### src/rtl/prio_encoder_rr.sv
// Registered N-to-index priority encoder with fixed or round-robin priority,
// multi-hot / empty flags and a valid/ack result handshake.
module prio_encoder_rr #(
  parameter int N    = 8,
  parameter int W    = $clog2(N),
  parameter int MODE = 0
) (
  input  logic         clk,
  input  logic         rst,
  input  logic [N-1:0] in,
  input  logic         en,
  input  logic         ack,
  output logic [W-1:0] out,
  output logic         valid,
  output logic         multi,
  output logic         none
);

  localparam logic [W-1:0] LAST  = W'(N - 1);
  localparam logic [W:0]   N_EXT = N[W:0];
  localparam logic [N-1:0] ONE   = {{(N-1){1'b0}}, 1'b1};

  logic [W-1:0] idx_p1;
  logic [W-1:0] ptr;
  logic         vld_p1;
  logic         multi_p1;
  logic         none_p1;

  logic         take;
  logic         is_zero;
  logic         is_multi;
  logic [W-1:0] grant;
  logic [W-1:0] ptr_next;

  function automatic logic [W-1:0] pick_low(input logic [N-1:0] v);
    logic [W-1:0] r;
    r = '0;
    for (int i = N - 1; i >= 0; i--) begin
      if (v[i]) r = W'(i);
    end
    return r;
  endfunction

  // Rotate the request vector so that ptr lands on bit 0, pick the lowest set
  // bit there, then map the rotated index back modulo N (works for any N).
  function automatic logic [W-1:0] pick_rotated(input logic [N-1:0] v,
                                                input logic [W-1:0] p);
    logic [2*N-1:0] dbl;
    logic [N-1:0]   rot;
    logic [W:0]     sum;
    dbl = {v, v} >> p;
    rot = dbl[N-1:0];
    sum = {1'b0, p} + {1'b0, pick_low(rot)};
    if (sum >= N_EXT) sum = sum - N_EXT;
    return sum[W-1:0];
  endfunction

  function automatic logic has_multi(input logic [N-1:0] v);
    return |(v & (v - ONE));
  endfunction

  // Stage p0: combinational selection from the raw request vector
  always_comb begin
    take     = en && (!vld_p1 || ack);
    is_zero  = (in == '0);
    is_multi = has_multi(in);
    grant    = (MODE == 1) ? pick_rotated(in, ptr) : pick_low(in);
    ptr_next = (grant == LAST) ? '0 : grant + W'(1);
  end

  // Stage p1: registered result, held while valid and not acknowledged
  always_ff @(posedge clk) begin
    if (rst) begin
      idx_p1   <= '0;
      vld_p1   <= 1'b0;
      multi_p1 <= 1'b0;
      none_p1  <= 1'b0;
      ptr      <= '0;
    end else if (take) begin
      if (is_zero) begin
        idx_p1   <= '0;
        vld_p1   <= 1'b0;
        multi_p1 <= 1'b0;
        none_p1  <= 1'b1;
      end else begin
        idx_p1   <= grant;
        vld_p1   <= 1'b1;
        multi_p1 <= is_multi;
        none_p1  <= 1'b0;
        if (MODE == 1) ptr <= ptr_next;
      end
    end else if (ack && vld_p1) begin
      vld_p1 <= 1'b0;
    end
  end

  assign out   = idx_p1;
  assign valid = vld_p1;
  assign multi = multi_p1;
  assign none  = none_p1;

endmodule

### config.mk
export PLATFORM = ihp-sg13g2
export DESIGN_NAME = prio_encoder_rr
export DESIGN_NICKNAME = d
export VERILOG_FILES = /design/src/rtl/prio_encoder_rr.sv
export SDC_FILE = /design/constraint.sdc
export NUM_CORES = 1
export LEC_CHECK = 0
export BUFFER_PORTS_ARGS = -buffer_cell sg13g2_buf_2
export CAP_MARGIN = 20
export CORE_AREA = 20 20 83 86
export CTS_CLUSTER_SIZE = 6
export DETAILED_ROUTE_END_ITERATION = 10
export DIE_AREA = 0 0 103 106
export PLACE_DENSITY = 0.4
export SYNTH_ARGS = -nofsm -noshare
export SYNTH_HDL_FRONTEND = slang
export SYNTH_SLANG_ARGS = --single-unit
### constraint.sdc
create_clock -name clk -period 1.8 [get_ports clk]
set_input_delay 0.36 -clock clk [delete_from_list [all_inputs] [get_ports clk]]
set_output_delay 0.36 -clock clk [all_outputs]
set_load 0.01 [all_outputs]
# Word level (Yosys, flattened, before mapping)
# Index checks and enable logic that the tools add are counted.
[totals] register_bits=6 input_bits=12 out_inout_bits=6 wordCells=27
[op_classes] add_sub_neg=1 n_mux=14 bitwise_logic=1 n_reduce_logical=7
[ops] operator="$mux 3" n=9
[ops] operator="$and 8x8->8" n=1
[ops] operator="$logic_not 8->1" n=1
[ops] operator="$reduce_or 8->1" n=1
[ops] operator="$sub 8x1->8 const B" n=1
[ops] operator="$mux 1" n=5
[ops] operator="$logic_and 1x1->1" n=2
[ops] operator="$reduce_bool 2->1" n=1
[ops] operator="$logic_not 1->1" n=1
[ops] operator="$logic_or 1x1->1" n=1

# Depth between registers and ports, before layout
# Gate-level depths: netlist (run 1).
[logic_depth] ltp_word=9 depth_mapped=4 mapped_depth_nobuf=4

# Worst setup path after synthesis (run 1)
# No wires, ideal clock.
[synth_path] path_type="input to register" start="input in[2]" end="register idx_p1[2] (netlist: out[2])" setup_time_ps=120 arrival_ps=797 setup_slack_ps=883 cell_stages=4 cell_sequence="nor4_2 inv_1 or3_1 a21oi_2"
[synth_via] elab_chain_cells=4 word_cells_on_any_way=5 classes_between="mux (4); reduce/logical (1)"
[synth_lines] element="start, declared" line="10" rtl="input logic [N-1:0] in,"
[synth_lines] element="$mux 3 (3 in series)" line="39" rtl="if (v[i]) r = W'(i);"
[synth_lines] element="$mux 3 *" line="80" rtl="if (is_zero) begin"
[synth_lines] element="end signal, assigned" line="86" rtl="idx_p1 <= grant;"
[synth_lines] element="end, declared" line="23" rtl="logic [W-1:0] idx_p1;"
# Every way passes the cells marked *; elsewhere a longest branch is shown, timed or not.
# A chain may end at the register's enable or synchronous reset.

# Final worst setup path (run 1)
[layout_path] start="input ack" end="register idx_p1[0] (netlist: out[0])"
[layout_via] elab_chain_cells=2
[layout_lines] element="start, declared" line="12" rtl="input logic ack,"
[layout_lines] element="$logic_or 1x1->1" line="64" rtl="take = en && (!vld_p1 || ack);"
[layout_lines] element="$logic_and 1x1->1" line="64"
# No other way between the ends.

==> results of run 1 <==
[how the worst max path moves through the flow]
stage	to	slack, ns	startpoint	depth (start not counted)
6_report	out[0]	0.85	ack	6
4_1_cts	out[0]	0.85	ack	6
2_1_floorplan	out[2]	0.88	in[2]	4
3_3_place_gp	out[0]	0.69	ack	6
5_1_grt	out[0]	0.80	ack	6
3_5_place_dp	out[0]	0.70	ack	6
[stage by stage]
stage	instance area, um2	worst slack, ns
final	950.7	0.8539
after global routing	950.7	0.8007
after CTS	950.7	0.8462
after detailed placement	923.5	0.6982
after global placement	923.5	0.6925
after floorplan	762.0	0.8832
[registers in the layout, indices dropped and copies added (netlist names)]
name,flops
out,3
valid,1
multi,1
none,1
[power breakdown]
group	switching [mW]	internal (mW)	total, mW
clock network	0.0290	0.0327	0.0618
registers	0.00162	0.186	0.188
logic	0.0228	0.0182	0.0410
total	0.0534	0.237	0.291
[layer usage]
metal   vias to the layer above  track usage (%)  part of all wire, %
Metal3                        6            4.082                   52
Metal5                        -                0                    0
Metal1                      228                -                    -
Metal4                        0                0                  2.1
Metal2                      161            4.782                   45
[worst reg2reg max path, delay by kind of cell (launching register included)]
family,cells,stage delay (ns)
compound gates,1,0.03
simple gates,2,0.13
buf+inv,1,0.15
flops,1,0.19
mux,1,0.19
[cells by family (layout without fill, tap and decap cells)]
family                 count (synthesis)  in the layout  synth area share, %
buffers and inverters                  6             27                4.500
DFF                                    6              6                40.50
AOI/OAI and AO/OA                     13             13                18.24
muxes                                  1              1                2.500
other                                  1              6                1.000
and+or+nand+nor                       24             24                33.25
[placed cells by master (no fill, tap or decap)]
| cell type | count |
|---|---|
| a21oi_1 | 5 |
| nand2_1 | 8 |
| inv_1 | 6 |
| nor2_1 | 4 |
| nand2_2 | 1 |
| or3_1 | 2 |
| mux2_1 | 1 |
| nand2b_2 | 1 |
| buf_1 | 1 |
| or2_1 | 2 |
| dfrbpq_1 | 6 |
| nor4_2 | 2 |
| a221oi_1 | 1 |
| nand3b_1 | 1 |
| o21ai_1 | 4 |
| buf_2 | 20 |
| nand2b_1 | 1 |
| nand4_1 | 1 |
| a22oi_1 | 2 |
| nor3_1 | 1 |
| a21oi_2 | 1 |
| tiehi | 6 |
[layout make-up]
type	count	area [um2]	area share, %
Inverter	6	32.66	3.435
Multi-Input combinational cell	38	391.9	41.22
Timing Repair Buffer	18	161.5	16.98
Tie cell	6	43.55	4.580
Clock buffer	3	27.22	2.863
Sequential cell	6	293.9	30.92
==> metrics.txt, run 1 <==
GRT overflow=0; DRC viols=0; slew at the pin with the worst max-slew slack=around 0.16 ns; Hold Slack=roughly 0.3 ns; P_leak=173.8 nW; Yosys warning count=1; n_taps=0; DIE AREA=10920 um2; final wirelength=approximately 1.6 mm; sequential fraction of the synthesis area=40.50%; Total Power=0.2908 mW; PwrDens=roughly 310 nW/um2; Initial Util=19.23%; setup TNS=0 ns; MaxCap Viol Count=0; element type at the critical path end=flip-flop; mean number of vias per cell=around 5.1; first-pass GRT wire length=between 2 and 2.5 mm; htree depth=1; Yosys top cell area share=40.50%; CP Data Arrival Time=0.96 ns; R2R Setup Slk=around 0.98 ns; top-count cell post-synth=nand2_1; initial DRC count=39; ANT cells=0; fin crit share=52.56%; Metal2 wire length=726 um; Worst path max stage delay=between 0.15 and 0.2 ns; Hold Crit Depth=2; Slowest-stage cell, CP=mux2_1; fmax=~1.1 GHz; critical path class=in -> reg; Period minus WS final=about 0.95 ns; commonest cells in the netlist=nand2_1, dfrbpq_1, inv_1, a21oi_1; Clock Skew=roughly 0.0026 ns; worst vdd rail ir drop=1408 uV; die width=about 100 um; Min-Delay Startpoint=out[1]; WL/cell=around 21 um; CTS tree=done; total CTS buffers=3; Avg Inst Size Synth=around 14 um2; Metal3 WL post-DR=840 um; area leader, netlist=dfrbpq_1; Gate Count Post-Synth=51; CTS root buf=buf_2; reg2reg path depth=5; Post-DRT Antenna Nets=0; Core Area=around 3800 um2; # fillers=around 290; Pre-antenna DRT Iters=4; RSZ-0062 raised after global routing=no; hold buffers post-CTS=0; GRT Resource Usage Total=under 10%; worst-path maximum fanout=7; Hold WC Path Type=reg -> reg; PostCTS Resize Cnt=0; Setup Fix Bufs, Post-CTS=0; initial antenna violation count=0; Yosys cell types=20; register clock-pin slew on the reported worst setup and hold paths=approximately 0.04 ns; max-fanout violation count=0; I/O Buffers=17; largest net degree at the start of global routing=8; Setup Viol. Count Final=0; Rel. slew slack=93.64%; Worst path top cell family by delay=buffers and inverters; Metal4 WL=about 34 um; Worst Path Required=1.82 ns; Post-DP HPWL=about 1.4 mm; vias=around 400; WHS Endpoint=out[1]; #FFs+latches synth=6; most common flop cell mapped by yosys=dfrbpq_1; num rows=16; dpl cells=74; fin util=25.19%; share of cells above drive strength 1=32.47%; post-synthesis cell area=between 700 and 800 um2; vias in the first global route=around 440; largest cells by area after synthesis=dfrbpq_1, nand2_1, a21oi_1, nor4_2, o21ai_1; worst path cell trace=buf_2, nand2b_2, nand2_2, buf_1, mux2_1, o21ai_1; clk sinks=6; reg-to-reg endpoint=out[0]; outcome=completed; Critical Path Source Type=input pin; chip height=106 um; Clock Latency Late Sink=approximately 0.14 ns; Synth-to-Final Area Change=31.00%; Critical path buffers and inverters=2; Max Slew Vio Count=0; Max Root-Sink Buffers=2; fin nets=91; Cell Count, Final, Fillers Out=77; reg2reg start=valid; RePlAce Congestion=between 0.4 and 0.5; IO Pins=18; Hold Fails Final Rpt=0
(Power assumes the default switching activity.)
==> run 2, diff against run 1 <==
clock period = 0.9 ns   (was 1.8 ns; I/O delays follow)
==> run 2 against run 1 <==
Effect of this change:
- setup slack worse by 0.69 ns
- critical endpoint is now multi
- hold slack worse by 0.092 ns
- combinational power up 99%
- non-clock buffer count unchanged
- count of clock-buffer cells in the layout unchanged
- critical path depth down 1
- largest power group unchanged
==> metrics.txt, run 2 (same netlist as run 1, synthesis figures left out) <==
die width=about 100 um; Final WS setup=0.1642 ns; vias=~390; worst path cell trace=buf_2, nor4_2, a22oi_1, nor3_1, a221oi_1; ANT cells=0; worst-path maximum fanout=4; chip height=106 um; Synth-to-Final Area Change=31.00%; Post-DP HPWL=about 1.4 mm; reg2reg path depth=4; IO Pins=18; Metal2 wire length=787 um; Seq pwr share=64.8%; register clock-pin slew on the reported worst setup and hold paths=roughly 0.04 ns; Total Power=0.5807 mW; mean number of vias per cell=5.026; total CTS buffers=3; Max Root-Sink Buffers=2; GRT overflow=0; Metal3 WL post-DR=851 um; share of cells above drive strength 1=between 30 and 40%; Core Area=3774 um2; reg2reg start=valid; Metal4 WL=around 5 um; hold buffers post-CTS=0; Clock Latency Late Sink=about 0.14 ns; I/O Buffers=17; Rel. slew slack=a little over nine tenths; worst vdd rail ir drop=around 1400 uV; initial DRC count=48; outcome=completed; Worst Path Required=0.91 ns; CP Data Arrival Time=0.75 ns; Place WS=0.01607 ns; fin util=between 20% and 30%; R2R Setup Slk=approximately 0.17 ns; WL/cell=roughly 21 um; Clock power frac=21.1%; Critical Path Source Type=input pin; GRT Resource Usage Total=about 2.3%; num rows=16; P_leak=~180 nW; P_sw=around 0.11 mW; commonest non-fill, non-tap cell in the layout=buf_2; max-fanout violation count=0; DIE AREA=10920 um2; clk sinks=6; MaxCap Viol Count=0; Post-DRT Antenna Nets=0; DRC viols=0; Pre-antenna DRT Iters=2; Slowest-stage cell, CP=nor4_2; final wirelength=1.645 mm; FF/Latch Area=between 200 and 300 um2; Hold Crit Depth=2; Initial Util=19.23%; first-pass GRT wire length=roughly 2.6 mm; reg-to-reg endpoint=out[0]; # fillers=approximately 280; fin nets=about 90; CTS tree=done; multi-input logic area=approximately 400 um2; switching part of the total power=around 18%; htree depth=1; Hold Fails Final Rpt=0; Period minus WS final=approximately 0.74 ns; most frequent cells in the layout=buf_2, nand2_1, inv_1, dfrbpq_1, tiehi; RSZ-0062 raised after global routing=no; Logic pwr share=about 14%; PostCTS Resize Cnt=0; fmax=~1.4 GHz; PwrDens=slightly above 600 nW/um2; Clock Skew=between 0.003 and 0.004 ns; CTS root buf=buf_2; fin crit share=81.76%; initial antenna violation count=0; setup TNS=0 ns; largest net degree at the start of global routing=9; Hold WC Path Type=in -> reg; critical path class=in -> reg; element type at the critical path end=flip-flop; Setup Fix Bufs, Post-CTS=0; n_taps=0; max reg flops=3; Worst path max stage delay=around 0.19 ns; slew at the pin with the worst max-slew slack=0.1603 ns; Setup Viol. Count Final=0; Max Slew Vio Count=0; WHS Endpoint=out[2]; RePlAce Congestion=~0.5; Int Pwr=0.4747 mW; vias in the first global route=459; Min-Delay Startpoint=rst
[run 2: cell counts in the layout (fill, tap and decap cells not counted)]
No cell type changed its count.
[run 2: how the worst max path moves through the flow]
| stage | startpoint | to | slack [ns] |
|---|---|---|---|
| after floorplan | in[2] | out[2] | 0.16 |
| after global placement | in[2] | none | 0.03 |
| after detailed placement | in[2] | multi | 0.02 |
| after CTS | valid | out[0] | 0.16 |
| after global routing | valid | out[0] | 0.1 |
| final | in[2] | multi | 0.16 |
[run 2: critical path, delay by kind of cell]
kind                   cells  cell delay (ns)
AO/OA/AOI/OAI              2             0.20
buffers and inverters      1             0.07
AND/OR/NAND/NOR            2             0.30
[run 2: power by group through the flow]
stage	clock network, mW	logic [mW]	registers [mW]
3_3_place_gp	0	0.0827	0.380
4_1_cts	0.128	0.0838	0.376
5_1_grt	0.144	0.0937	0.376
3_5_place_dp	0	0.0835	0.380
2_1_floorplan	0	0.0347	0.382
6_report	0.123	0.0817	0.376
[run 2: metal layers]
layer	vias to the layer above	track usage [%]	part of all wire, %
Metal2	159	5.057	48
Metal3	2	4.213	52
Metal5	-	0	0
Metal4	0	0	0.30
Metal1	226	-	-
[run 2: stage by stage]
step	std cells	cell area, um2	hold slack (ns)
floorplan	56	762.0	0.2299
finish	77	950.7	0.2034
global placement	74	923.5	0.2858
detailed placement	74	923.5	0.2876
CTS	77	950.7	0.2056
global route	77	950.7	0.2042
[run 2: layout make-up]
| type | count | share of cell area (%) |
|---|---|---|
| multi-input cells | 38 | 41.22 |
| flip-flops and latches | 6 | 30.92 |
| repair buffers | 18 | 16.98 |
| tie cells | 6 | 4.580 |
| inverters | 6 | 3.435 |
| clock buffers | 3 | 2.863 |
==> run 3, diff against run 2 <==
clock period = 0.8 ns   (was 0.9 ns; I/O delays follow)
==> run 3 against run 2 <==
Effect of this change:
- global-route usage about the same
- clock power up 14%
- die area stayed put
- sequential share of layout area is 3.7 points lower
- hold slack gained 0.0098 ns
- critical path type is now reg -> reg
- critical endpoint is now none
==> metrics.txt, run 3 (same netlist as run 1, synthesis figures left out) <==
outcome=completed; Slowest-stage cell, CP=dfrbpq_1; GRT overflow=0; Setup Viol. Count Final=0; initial DRC count=17; CTS tree=done; Max Root-Sink Buffers=2; clk sinks=6; Rel. slew slack=between 90% and 100%; PwrDens=between 600 and 700 nW/um2; hold buffers post-CTS=0; vias in the first global route=~500; register clock-pin slew on the reported worst setup and hold paths=~0.040 ns; fin nets=109; fmax=1.376 GHz; Synth-to-Final Area Change=49.00%; MaxCap Viol Count=0; chip height=~110 um; P_sw=~0.13 mW; Clock Skew=around 0.0047 ns; R2R Setup Slk=between 0.07 and 0.08 ns; Logic pwr share=between 10% and 20%; Max Slew Vio Count=0; Critical path buffers and inverters=1; Seq pwr share=between 60% and 70%; dpl cells=92; worst path cell trace=nand2b_2, nand2_2, buf_1, or2_1, a21oi_1; IO Pins=18; CTS root buf=buf_2; fin util=between 20 and 30%; max reg flops=3; Hold WC Path Type=in -> reg; critical path class=reg -> reg; commonest non-fill, non-tap cell in the layout=buf_2; slew at the pin with the worst max-slew slack=0.1649 ns; largest net degree at the start of global routing=9; RePlAce Congestion=0.4900; GRT Resource Usage Total=about 2.3%; DP Area=1054 um2; Period minus WS final=just over 0.7 ns; die width=a little over 100 um; initial antenna violation count=0; Initial Util=19.23%; DRC viols=0; WL/cell=about 18 um; CP startpoint=valid; Setup Fix Bufs, Post-CTS=0; num rows=16; switching part of the total power=a little under a fifth; multi-input logic area=391.9 um2; worst-path maximum fanout=8; I/O Buffers=17; fin crit share=a little over 90%; Hold Fails Final Rpt=0; total CTS buffers=3; reg2reg start=valid; P_leak=169.8 nW; final wirelength=around 1.7 mm; mean number of vias per cell=roughly 4.7; PostCTS Resize Cnt=0; Worst path top cell family by delay=simple AND/OR/NAND/NOR gates; vias=449; Worst path max stage delay=approximately 0.19 ns; Worst Path Required=just over 0.8 ns; reg2reg path depth=5; FF/Latch Area=~290 um2; Cell Count, Final, Fillers Out=95; Clock Latency Late Sink=approximately 0.14 ns; first-pass GRT wire length=around 2.7 mm; CP Data Arrival Time=between 0.7 and 0.8 ns; crit path to=none; DIE AREA=approximately 11000 um2; n_taps=0; # fillers=between 200 and 300; reg-to-reg endpoint=none; Pre-antenna DRT Iters=4; element type at the critical path end=flip-flop; most frequent cells in the layout=buf_2, buf_1, nand2_1; max-fanout violation count=0; htree depth=1; Critical Path Source Type=flip-flop; cell area after layout=1081 um2; Critical Path Stages=5; worst vdd rail ir drop=around 1500 uV; RSZ-0062 raised after global routing=no; Core Area=between 3000 and 4000 um2; Post-DP HPWL=about 1.5 mm; share of cells above drive strength 1=26.32%; Int Pwr=between 0.5 and 0.6 mW; ANT cells=0; Clock power frac=around a fifth; Post-DRT Antenna Nets=0
run 3: cell types whose count changed in the layout (fill, tap and decap cells not counted), sizes merged:
cell  previous run  this run
buf             21        39
run 3: power by group through the flow:
stage	clock network [mW]	registers (mW)	logic [mW]
floorplan	0	0.430	0.0391
global placement	0	0.428	0.110
detailed placement	0	0.428	0.110
CTS	0.143	0.424	0.110
global route	0.156	0.424	0.122
finish	0.140	0.423	0.108
run 3: worst reg2reg max path: stages (launching register included):
cell	delay (ns)
dfrbpq_1	0.19
nand2b_2	0.04
nand2_2	0.12
buf_1	0.10
or2_1	0.10
a21oi_1	0.06
run 3: stage by stage:
step	hold slack, ns	worst slack (ns)	TNS, ns	total power, mW
2_1_floorplan	0.2099	0.08315	0	0.4691
3_5_place_dp	0.2963	-0.05711	-0.2172	0.5379
5_1_grt	0.2187	0.01258	0	0.7017
4_1_cts	0.2143	0.05600	0	0.6764
6_report	0.2132	0.07342	0	0.6709
3_3_place_gp	0.2914	-0.03426	-0.1341	0.5380
run 3: layout make-up:
cell class	count	share of cell area, %
Tie cell	6	4.027
Timing Repair Buffer	36	27.01
Clock buffer	3	2.517
Multi-Input combinational cell	38	36.24
Inverter	6	3.020
Sequential cell	6	27.18
run 3: worst min-delay path by stage:
stage | startpoint | endpoint | slack [ns] | cells after the start
2_1_floorplan | rst | out[2] | 0.21 | 1
3_3_place_gp | none | none | 0.29 | 2
3_5_place_dp | none | none | 0.30 | 2
4_1_cts | en | valid | 0.21 | 3
5_1_grt | en | valid | 0.22 | 3
6_report | en | valid | 0.21 | 3
run 3: per-layer routing:
| layer | vias up | global-route usage, % | wire length [um] |
|---|---|---|---|
| Metal1 | 264 | - | - |
| Metal2 | 183 | 5.287 | 838 |
| Metal3 | 2 | 4.180 | 877 |
| Metal4 | 0 | 0 | 5 |
| Metal5 | - | 0 | 0 |
